--- src/rtl/cpu_pkg.sv ---
// Shared CPU-side definitions used by the accumulator write arbiter.
package cpu_pkg;

  localparam int DATA_WIDTH = 16;

  // Requester slots on the accumulator write port
  localparam int REQ_ALU = 0;
  localparam int REQ_MEM = 1;
  localparam int REQ_IMM = 2;
  localparam int REQ_IO  = 3;

  typedef enum logic [1:0] {
    IDLE   = 2'd0,
    GRANT  = 2'd1,
    LOCKED = 2'd2
  } arb_state_t;

endpackage

--- src/rtl/acc_write_arbiter_rr_pick.sv ---
// Round-robin picker: rotate eligible so rr_ptr sits at bit 0, take the
// lowest set bit, then rotate the index back into requester space.
module rr_pick #(
  parameter int N     = 4,
  parameter int IDX_W = $clog2(N)
) (
  input  logic [N-1:0]     eligible,
  input  logic [IDX_W-1:0] rr_ptr,
  output logic [IDX_W-1:0] winner,
  output logic             found
);

  logic [N-1:0] rot;
  int           pos;
  int           sum;

  // Rotate, priority-encode from bit 0, rotate back modulo N
  always_comb begin
    rot   = N'({eligible, eligible} >> rr_ptr);
    found = |rot;
    pos   = 0;
    for (int i = N - 1; i >= 0; i--) begin
      if (rot[i]) pos = i;
    end
    sum = pos + int'(rr_ptr);
    if (sum >= N) sum = sum - N;
    winner = IDX_W'(sum);
  end

endmodule

--- src/rtl/acc_write_arbiter.sv ---
// Shares the accumulator write port among NUM_REQ requesters. Each granted
// write is a one-cycle acc_enable pulse carrying data registered at the
// grant edge; a requester holding req_lock keeps the port for a burst.
module acc_write_arbiter
  import cpu_pkg::*;
#(
  parameter int NUM_REQ    = 4,
  parameter int DATA_WIDTH = cpu_pkg::DATA_WIDTH,
  parameter int IDX_W      = $clog2(NUM_REQ)
) (
  input  logic                          clk,
  input  logic                          reset,
  input  logic [NUM_REQ-1:0]            req,
  input  logic [NUM_REQ-1:0]            req_lock,
  input  logic [NUM_REQ*DATA_WIDTH-1:0] req_data,
  input  logic                          hold,
  output logic [NUM_REQ-1:0]            ack,
  output logic [IDX_W-1:0]              gnt_idx,
  output logic                          busy,
  output logic                          acc_enable,
  output logic [DATA_WIDTH-1:0]         acc_data
);

  arb_state_t              state, state_nx;
  logic [IDX_W-1:0]        rr_ptr, gnt_q, nxt_ptr, pick_ptr, win_idx;
  logic [DATA_WIDTH-1:0]   data_q;
  logic                    lock_q;   // owner asked for lock at its grant edge
  logic                    wr_q;     // LOCKED: a burst write is on the port now
  logic                    win_found, take_win, take_own, wr_nx, owner;
  logic [NUM_REQ-1:0]      eligible;
  logic [DATA_WIDTH-1:0]   lane_data [NUM_REQ];

  for (genvar g = 0; g < NUM_REQ; g++) begin : g_lane
    assign lane_data[g] = req_data[g*DATA_WIDTH +: DATA_WIDTH];
  end

  // A GRANT cycle already moves the pointer past the owner, so back-to-back
  // arbitration must see the advanced pointer, not the stale register.
  assign nxt_ptr  = (gnt_q == IDX_W'(NUM_REQ - 1)) ? '0 : gnt_q + IDX_W'(1);
  assign pick_ptr = (state == GRANT) ? nxt_ptr : rr_ptr;
  // The requester being acked still shows req this cycle; ignore it.
  assign eligible = req & ~ack;

  rr_pick #(.N(NUM_REQ), .IDX_W(IDX_W)) u_pick (
    .eligible (eligible),
    .rr_ptr   (pick_ptr),
    .winner   (win_idx),
    .found    (win_found)
  );

  // State, pointer and write-data registers
  always_ff @(posedge clk or negedge reset) begin
    if (!reset) begin
      state  <= IDLE;
      rr_ptr <= '0;
      gnt_q  <= '0;
      data_q <= '0;
      lock_q <= 1'b0;
      wr_q   <= 1'b0;
    end else begin
      state <= state_nx;
      wr_q  <= wr_nx;
      if (state == GRANT) rr_ptr <= nxt_ptr;
      if (take_win) begin
        gnt_q  <= win_idx;
        data_q <= lane_data[win_idx];
        lock_q <= req_lock[win_idx];
      end else if (take_own) begin
        data_q <= lane_data[gnt_q];
        lock_q <= 1'b0;
      end
    end
  end

  // Next state: the lock owner decides alone; otherwise rearbitrate
  always_comb begin
    state_nx = state;
    take_win = 1'b0;
    take_own = 1'b0;
    wr_nx    = 1'b0;
    owner    = (state == LOCKED) || (state == GRANT && lock_q);
    if (owner) begin
      if (hold) begin
        state_nx = LOCKED;
      end else if (req[gnt_q]) begin
        take_own = 1'b1;
        if (req_lock[gnt_q]) begin
          state_nx = LOCKED;
          wr_nx    = 1'b1;
        end else begin
          state_nx = GRANT;   // last write of the burst, then rearbitrate
        end
      end else begin
        state_nx = req_lock[gnt_q] ? LOCKED : IDLE;
      end
    end else if (!hold && win_found) begin
      state_nx = GRANT;
      take_win = 1'b1;
    end else begin
      state_nx = IDLE;
    end
  end

  // Outputs: ack and acc_enable are asserted together from the same term
  always_comb begin
    ack        = '0;
    acc_enable = (state == GRANT) || (state == LOCKED && wr_q);
    if (acc_enable) ack[gnt_q] = 1'b1;
    busy       = (state != IDLE);
    gnt_idx    = gnt_q;
    acc_data   = data_q;
  end

endmodule

--- config.mk ---
export PLATFORM = ihp-sg13g2
export DESIGN_NAME = acc_write_arbiter
export DESIGN_NICKNAME = d
export VERILOG_FILES = /design/src/rtl/cpu_pkg.sv /design/src/rtl/acc_write_arbiter_rr_pick.sv /design/src/rtl/acc_write_arbiter.sv
export SDC_FILE = /design/constraint.sdc
export NUM_CORES = 1
export LEC_CHECK = 0
export BUFFER_PORTS_ARGS = -buffer_cell sg13g2_buf_2
export CAP_MARGIN = 5
export CORE_AREA = 18 18 86 155
export CTS_BUF_LIST = sg13g2_buf_4
export CTS_CLUSTER_DIAMETER = 100
export CTS_CLUSTER_SIZE = 7
export DETAILED_ROUTE_END_ITERATION = 7
export DIE_AREA = 0 0 104 173
export GPL_ROUTABILITY_DRIVEN = 0
export PLACE_DENSITY = 0.77
export SETUP_SLACK_MARGIN = 0.5
export SLEW_MARGIN = 20
export SYNTH_ARGS = -nofsm -noshare
export SYNTH_HDL_FRONTEND = slang
export SYNTH_SLANG_ARGS = --single-unit
--- constraint.sdc ---
create_clock -name clk -period 4.1 [get_ports clk]
set_input_delay 0.205 -clock clk [delete_from_list [all_inputs] [get_ports clk]]
set_output_delay 0.205 -clock clk [all_outputs]
set_load 0.05 [all_outputs]
==> results of run 1 <==
==> final timing paths <==
kind	to	from	slack, ns
setup / recovery	acc_data[6]	state[1]	1.72
hold / removal	state[1]	hold	0.21
setup reg to reg	acc_data[6]	state[1]	1.72
hold reg to reg	lock_q	lock_q	0.32
max in group asynchronous	acc_data[5]	reset	3.56
min in group asynchronous	gnt_idx[1]	reset	0.24
==> flip-flops by register name, summed over array words and instances, names as in the netlist <==
register and cells:
acc_data 16, lock_q 1, wr_q 1, state 2, gnt_idx 2, rr_ptr 2
==> power groups by stage <==
stage	clock (W)	combinational (W)	sequential, W
floorplan	0	0.000795	0.000644
global placement	0	0.00109	0.000519
detailed placement	0	0.00112	0.000523
CTS	0.0000964	0.00112	0.000518
global route	0.000104	0.00121	0.000526
finish	0.0000944	0.00113	0.000517
==> cells by family (layout without fill, tap and decap cells) <==
logic type,Yosys count,count (layout),share of synthesized area
mux,53,53,0.335
simple gates,82,82,0.186
xor+xnor,1,1,0.00368
flops,24,24,0.298
buf+inv,27,139,0.0603
compound gates,37,37,0.116
==> cell usage after synthesis, drive strengths merged <==
cell type	n	area share
nand3b	2	0.0064
and2	2	0.0046
nand2b	5	0.012
nand3	1	0.0023
a22oi	4	0.011
a221oi	17	0.063
a21o	3	0.0097
inv	8	0.011
xnor2	1	0.0037
buf	19	0.049
mux4	18	0.17
nand4	2	0.0055
a21oi	7	0.019
o21ai	6	0.014
nor3	3	0.0069
or2	2	0.0046
mux2	35	0.16
nor2	7	0.014
nand2	40	0.074
dfrbpq	24	0.30
nor2b	2	0.0055
and3	16	0.052
==> layer usage <==
layer	global-route usage	wire length, µm	up-vias
Metal4	0.000792	311	0
Metal3	0.118	4540	71
Metal2	0.203	5190	1057
Metal1	-	-	1106
Metal5	0	0	-
==> worst min-delay path: stages <==
cell	delay (ns)
buf_2	0.07
nor2_1	0.07
nor2_1	0.03
==> metrics by stage <==
step / setup slack, ns / cell area [µm²] / instances / util / hold WS, ns
3_3_place_gp: 1.95 / 4840 / 331 / 0.525 / 0.293
2_1_floorplan: 2.38 / 3940 / 224 / - / 0.271
3_5_place_dp: 1.74 / 4840 / 331 / 0.525 / 0.298
5_1_grt: 1.45 / 4910 / 336 / 0.533 / 0.215
6_report: 1.72 / 4910 / 336 / 0.533 / 0.213
4_1_cts: 1.73 / 4910 / 336 / 0.533 / 0.211
==> cell type report <==
class	count	area, µm²	share of cell area
clock buffer	5	72.6	0.0148
sequential	24	1180	0.239
multi-input combinational	173	2530	0.515
timing repair buffer	126	1090	0.222
inverter	8	43.5	0.00887
==> layout by cell type (no fill, tap or decap), types with 3 or more instances in the layout <==
| cell | n |
|---|---|
| a21o_1 | 3 |
| dfrbpq_1 | 24 |
| nor2_1 | 6 |
| o21ai_1 | 6 |
| nand2_1 | 40 |
| buf_4 | 5 |
| a22oi_1 | 4 |
| mux4_1 | 18 |
| mux2_1 | 35 |
| buf_1 | 28 |
| a221oi_1 | 17 |
| a21oi_1 | 5 |
| inv_1 | 8 |
| nand2b_1 | 5 |
| and3_1 | 16 |
| nor3_1 | 3 |
| buf_2 | 98 |
==> results.toml, run 1 <==
[clocking]
cts_setup_buffers = 0
cts.reportedPaths.clkPinSlew_ns = 0.04
hold_buffers = 0
clockRootBuffer = "buf_4"
cts_made_buffers = 5
clk_latency_ns = 0.19
cts.sinks = 24
htreeDepth = 2
cts_tree = "done"
cts_resized = 0
cts_buffer_depth = 2

[grt]
antenna_found_initial = 0
gr-total-overflow = 0
grt_pass1_wl_mm = 15.8
track_usage = 0.0780
grt_max_degree = 9
grt_pass1_vias = 2340

[floorplan]
floorplan.initialDensity = 0.428
ioPinCount = 99
die-width_um = 104
fp.coreArea_mm2 = 0.00921
die_h_um = 173
tapCellCount = 0
dieArea_mm2 = 0.0180
rows = 36

[final_layout]
final_layout_size_suffix_gt1_frac = 0.318
final_net_count = 413
area_delta_synth_final_pct = 24.6
diodes = 0
fillers = 545

[synthesis]
syn_avg_cell_area_um2 = 17.6
yosys.cell_types.count = 28
syn_inst = 224
yosys_warnings = 1
synth_fp_nets = 299
yosysSeqAreaShare = 0.298
synth_seq_cells = 24
synth_area_mm2 = 0.00394

[power]
total_power_w = 0.00174
cell_internal_pwr_w = 0.00106
p_leak_nw = 294
p_sw_frac = 0.388
power_frac_comb = 0.648
switching_power_w = 0.000675
power.share.clock = 0.054
p_per_area_mw_per_mm2 = 354
seqPwrFrac = 0.297
irDropWorstVdd_mv = 2.43

[sta]
setup_viol = 0
hold_violations = 0
fin_crit_sh = 0.581
fmax_mhz = 420
drv_slew = 0
slew_headroom = 0.855
fanout_violations = 0
finClkSkew_ns = 0.00230
worst_pin_slew_ns = 0.363
setup-tns-final_ns = 0
period_needed_ns = 2.38
rsz0062_at_grt = "false"

[critical_path]
cp_max_fo = 8
required_ns = 4.17
path_buf_inv = 5
crit_top_cell = "buf_1"
cp.arrival_ns = 2.45
cp_slowest_cell = "buf_1"
start_kind = "register"
path_cells = "nand2b_1 > buf_1 > nor2_1 > a21oi_1 > inv_1 > nor3_1 > o21ai_1 > nand4_1 > buf_1 > buf_1 > buf_1 > mux2_1 > a221oi_1 > nand2_1"
r2r_cells = 14
cp.depth = 14
cp_slowest_stage_delay_ns = 0.26
worstSetupPathType = "register to register"
crit_family = "buffers and inverters"
worstSetupEndpointType = "register"

[drt]
vias = 2234
routed_wl_mm = 10.0
routedWlPerCell_um = 29.9
viasPerCell = 6.65
drc_errors = 0
drt-initial-drc-count = 135
ant_nets = 0
drtPass1Iterations = 4

[placement]
place_hpwl_mm = 8.48
port_buffers = 98

[worst_hold_path]
holdPathStages = 3
min_path_type = "input pin to register"

[outcome]
status = "finished clean"

[flow_run]
max_cap_violations = 0
Note: power is estimated with default switching activity, not from simulation.
==> run 2, diff against run 1 <==
- ABC_AREA: unset -> 1
- CORE_AREA: 18 18 86 155 -> 18 18 89 162
- DIE_AREA: 0 0 104 173 -> 0 0 107 180
- PLACE_DENSITY: 0.77 -> 0.76
- clock period: 4.1 -> 2.3 ns (I/O delays scaled with it)
==> run 2 against run 1 <==
Effect of this change:
- critical path depth up 7
- core utilization up 7.9 points
- area after synthesis up 11%
- clock-buffer cell count unchanged
- cell area up 23%
- global-route usage up 1.7 points
- synthesized cell count up 76%
- routed wire length up 37%
- critical endpoint is now acc_data[14]
- largest cell class unchanged
==> results.toml, run 2 <==
[critical_path]
worstReg2RegEnd = "acc_data[14]"
required_ns = 2.39
worstSetupEndpointType = "register"
start_kind = "register"
worstSetupPathType = "register to register"
cp_max_fo = 8
r2r_cells = 21
rrSetupSlack_ns = 0.49
cp.arrival_ns = 1.90
reg2reg_from = "state[0]"

[sta]
setup-tns-final_ns = 0
fin_crit_sh = 0.788
fanout_violations = 0
fmax_mhz = 552
drv_slew = 0
period_needed_ns = 1.81
slew_headroom = 0.868
setup_viol = 0
finClkSkew_ns = 0.00867
worst_pin_slew_ns = 0.331
rsz0062_at_grt = "true"
hold_violations = 0

[drt]
drc_errors = 0
ant_nets = 0
viasPerCell = 6.05
drt-initial-drc-count = 257
routedWlPerCell_um = 25.0
vias = 3342
routed_wl_mm = 13.8
drtPass1Iterations = 4

[final_layout]
area_delta_synth_final_pct = 38.1
largest_reg_flops = 16
final_net_count = 627
finalNonFillerCells = 552
final_cell_mix = "129 x nand2_1, 109 x buf_2, 67 x nand3_1"
final_layout_size_suffix_gt1_frac = 0.386
final_util = 0.612
diodes = 0
final_common_cell = "nand2_1"

[floorplan]
die_h_um = 180
rows = 37
fp.coreArea_mm2 = 0.00987
dieArea_mm2 = 0.0193
floorplan.initialDensity = 0.443
tapCellCount = 0
ioPinCount = 99
die-width_um = 107

[synthesis]
synth_area_leader_cell = "dfrbpq_1"
synth_fp_nets = 470
synth_seq_cells = 24
synth_area_leaders = "dfrbpq_1 27%, nand2_1 26%, nand3_1 14%, a22oi_1 12%, nand2_2 8.5%"
yosys_warnings = 1
synth_top_area_share = 0.269
synthFlopType = "dfrbpq_1"
yosysSeqAreaShare = 0.269
syn_avg_cell_area_um2 = 11.1
synth_area_mm2 = 0.00437
syn_inst = 395
yosys.cell_types.count = 22
yosysMostFrequentCell = "nand2_1"
ys_top_cells_by_count = "158 x nand2_1, 67 x nand3_1, 50 x a22oi_1"

[grt]
grt_pass1_wl_mm = 20.3
gr-total-overflow = 0
antenna_found_initial = 0
grt_pass1_vias = 3058
grt_max_degree = 9
track_usage = 0.0949

[worst_hold_path]
min_path_type = "input pin to register"
hold_start = "hold"
min_to = "state[1]"
holdPathStages = 3

[outcome]
status = "finished clean"

[clocking]
cts.sinks = 24
cts_tree = "done"
hold_buffers = 0
cts.reportedPaths.clkPinSlew_ns = 0.05
cts_made_buffers = 5
clockRootBuffer = "buf_4"
cts_buffer_depth = 2
htreeDepth = 2
clk_latency_ns = 0.20

[placement]
place_inst = 513
place_hpwl_mm = 10.7
port_buffers = 98

[flow_run]
max_cap_violations = 0
-- run 2: repair_timing --
| action | in CTS | in global routing |
|---|---|---|
| resized for setup | 12 | 60 |
| pin swaps | 2 | 24 |
| setup endpoints to repair | 18 | 18 |
| setup buffers | 8 | 24 |
-- run 2: per-layer routing --
metal,vias up,wire (µm),track usage
Metal5,-,0,0
Metal3,165,5420,0.132
Metal2,1509,7440,0.257
Metal4,0,924,0.000946
Metal1,1668,-,-
-- run 2: worst max-delay path by stage --
stage,startpoint,endpoint,slack [ns],cells past startpoint
global route,state[0],acc_data[13],0.40,21
floorplan,gnt_idx[1],acc_data[11],0.51,16
detailed placement,state[1],acc_data[14],0.30,18
global placement,gnt_idx[0],acc_data[11],0.39,16
CTS,state[0],acc_data[15],0.50,19
finish,state[0],acc_data[14],0.49,21
-- run 2: layout make-up --
class	instances	area, µm²
Timing Repair Buffer	171	1630
Clock buffer	5	72.6
Sequential cell	24	1180
Inverter	21	149
Multi-Input combinational cell	329	3000
Clock inverter	2	10.9
Fill cell	588	3830
-- run 2: through the flow --
stage               cell area [µm²]  setup slack, ns  hold WS [ns]
floorplan                      4380            0.514         0.212
global placement               5420            0.390         0.308
detailed placement             5420            0.303         0.308
CTS                            5610            0.496         0.117
global route                   6040            0.400         0.120
finish                         6040            0.487         0.125
-- run 2: critical path, stage by stage, from the launching register on --
cell	delay [ns]
dfrbpq_2	0.22
inv_4	0.04
nor2_2	0.09
nand2_2	0.07
nand2_2	0.09
buf_1	0.10
nand3_1	0.09
nand2_2	0.06
nand2_2	0.05
nand2_2	0.05
inv_1	0.05
nand2_2	0.05
nand3_1	0.09
buf_4	0.12
buf_1	0.09
nand2_2	0.04
nand2_2	0.11
buf_8	0.12
nand2_1	0.04
nand2_1	0.05
nand2_1	0.04
nand2_1	0.05
-- run 2: cell families after synthesis --
logic type | Yosys count | share of synthesized area
simple gates | 269 | 0.507
xor+xnor | 3 | 0.00996
compound gates | 57 | 0.142
flops | 24 | 0.269
buf+inv | 42 | 0.0722
Power of run 2 is left out: the tool's default activity adds up to more than one toggle a clock period on the data nets, which glitch-free logic cannot reach.
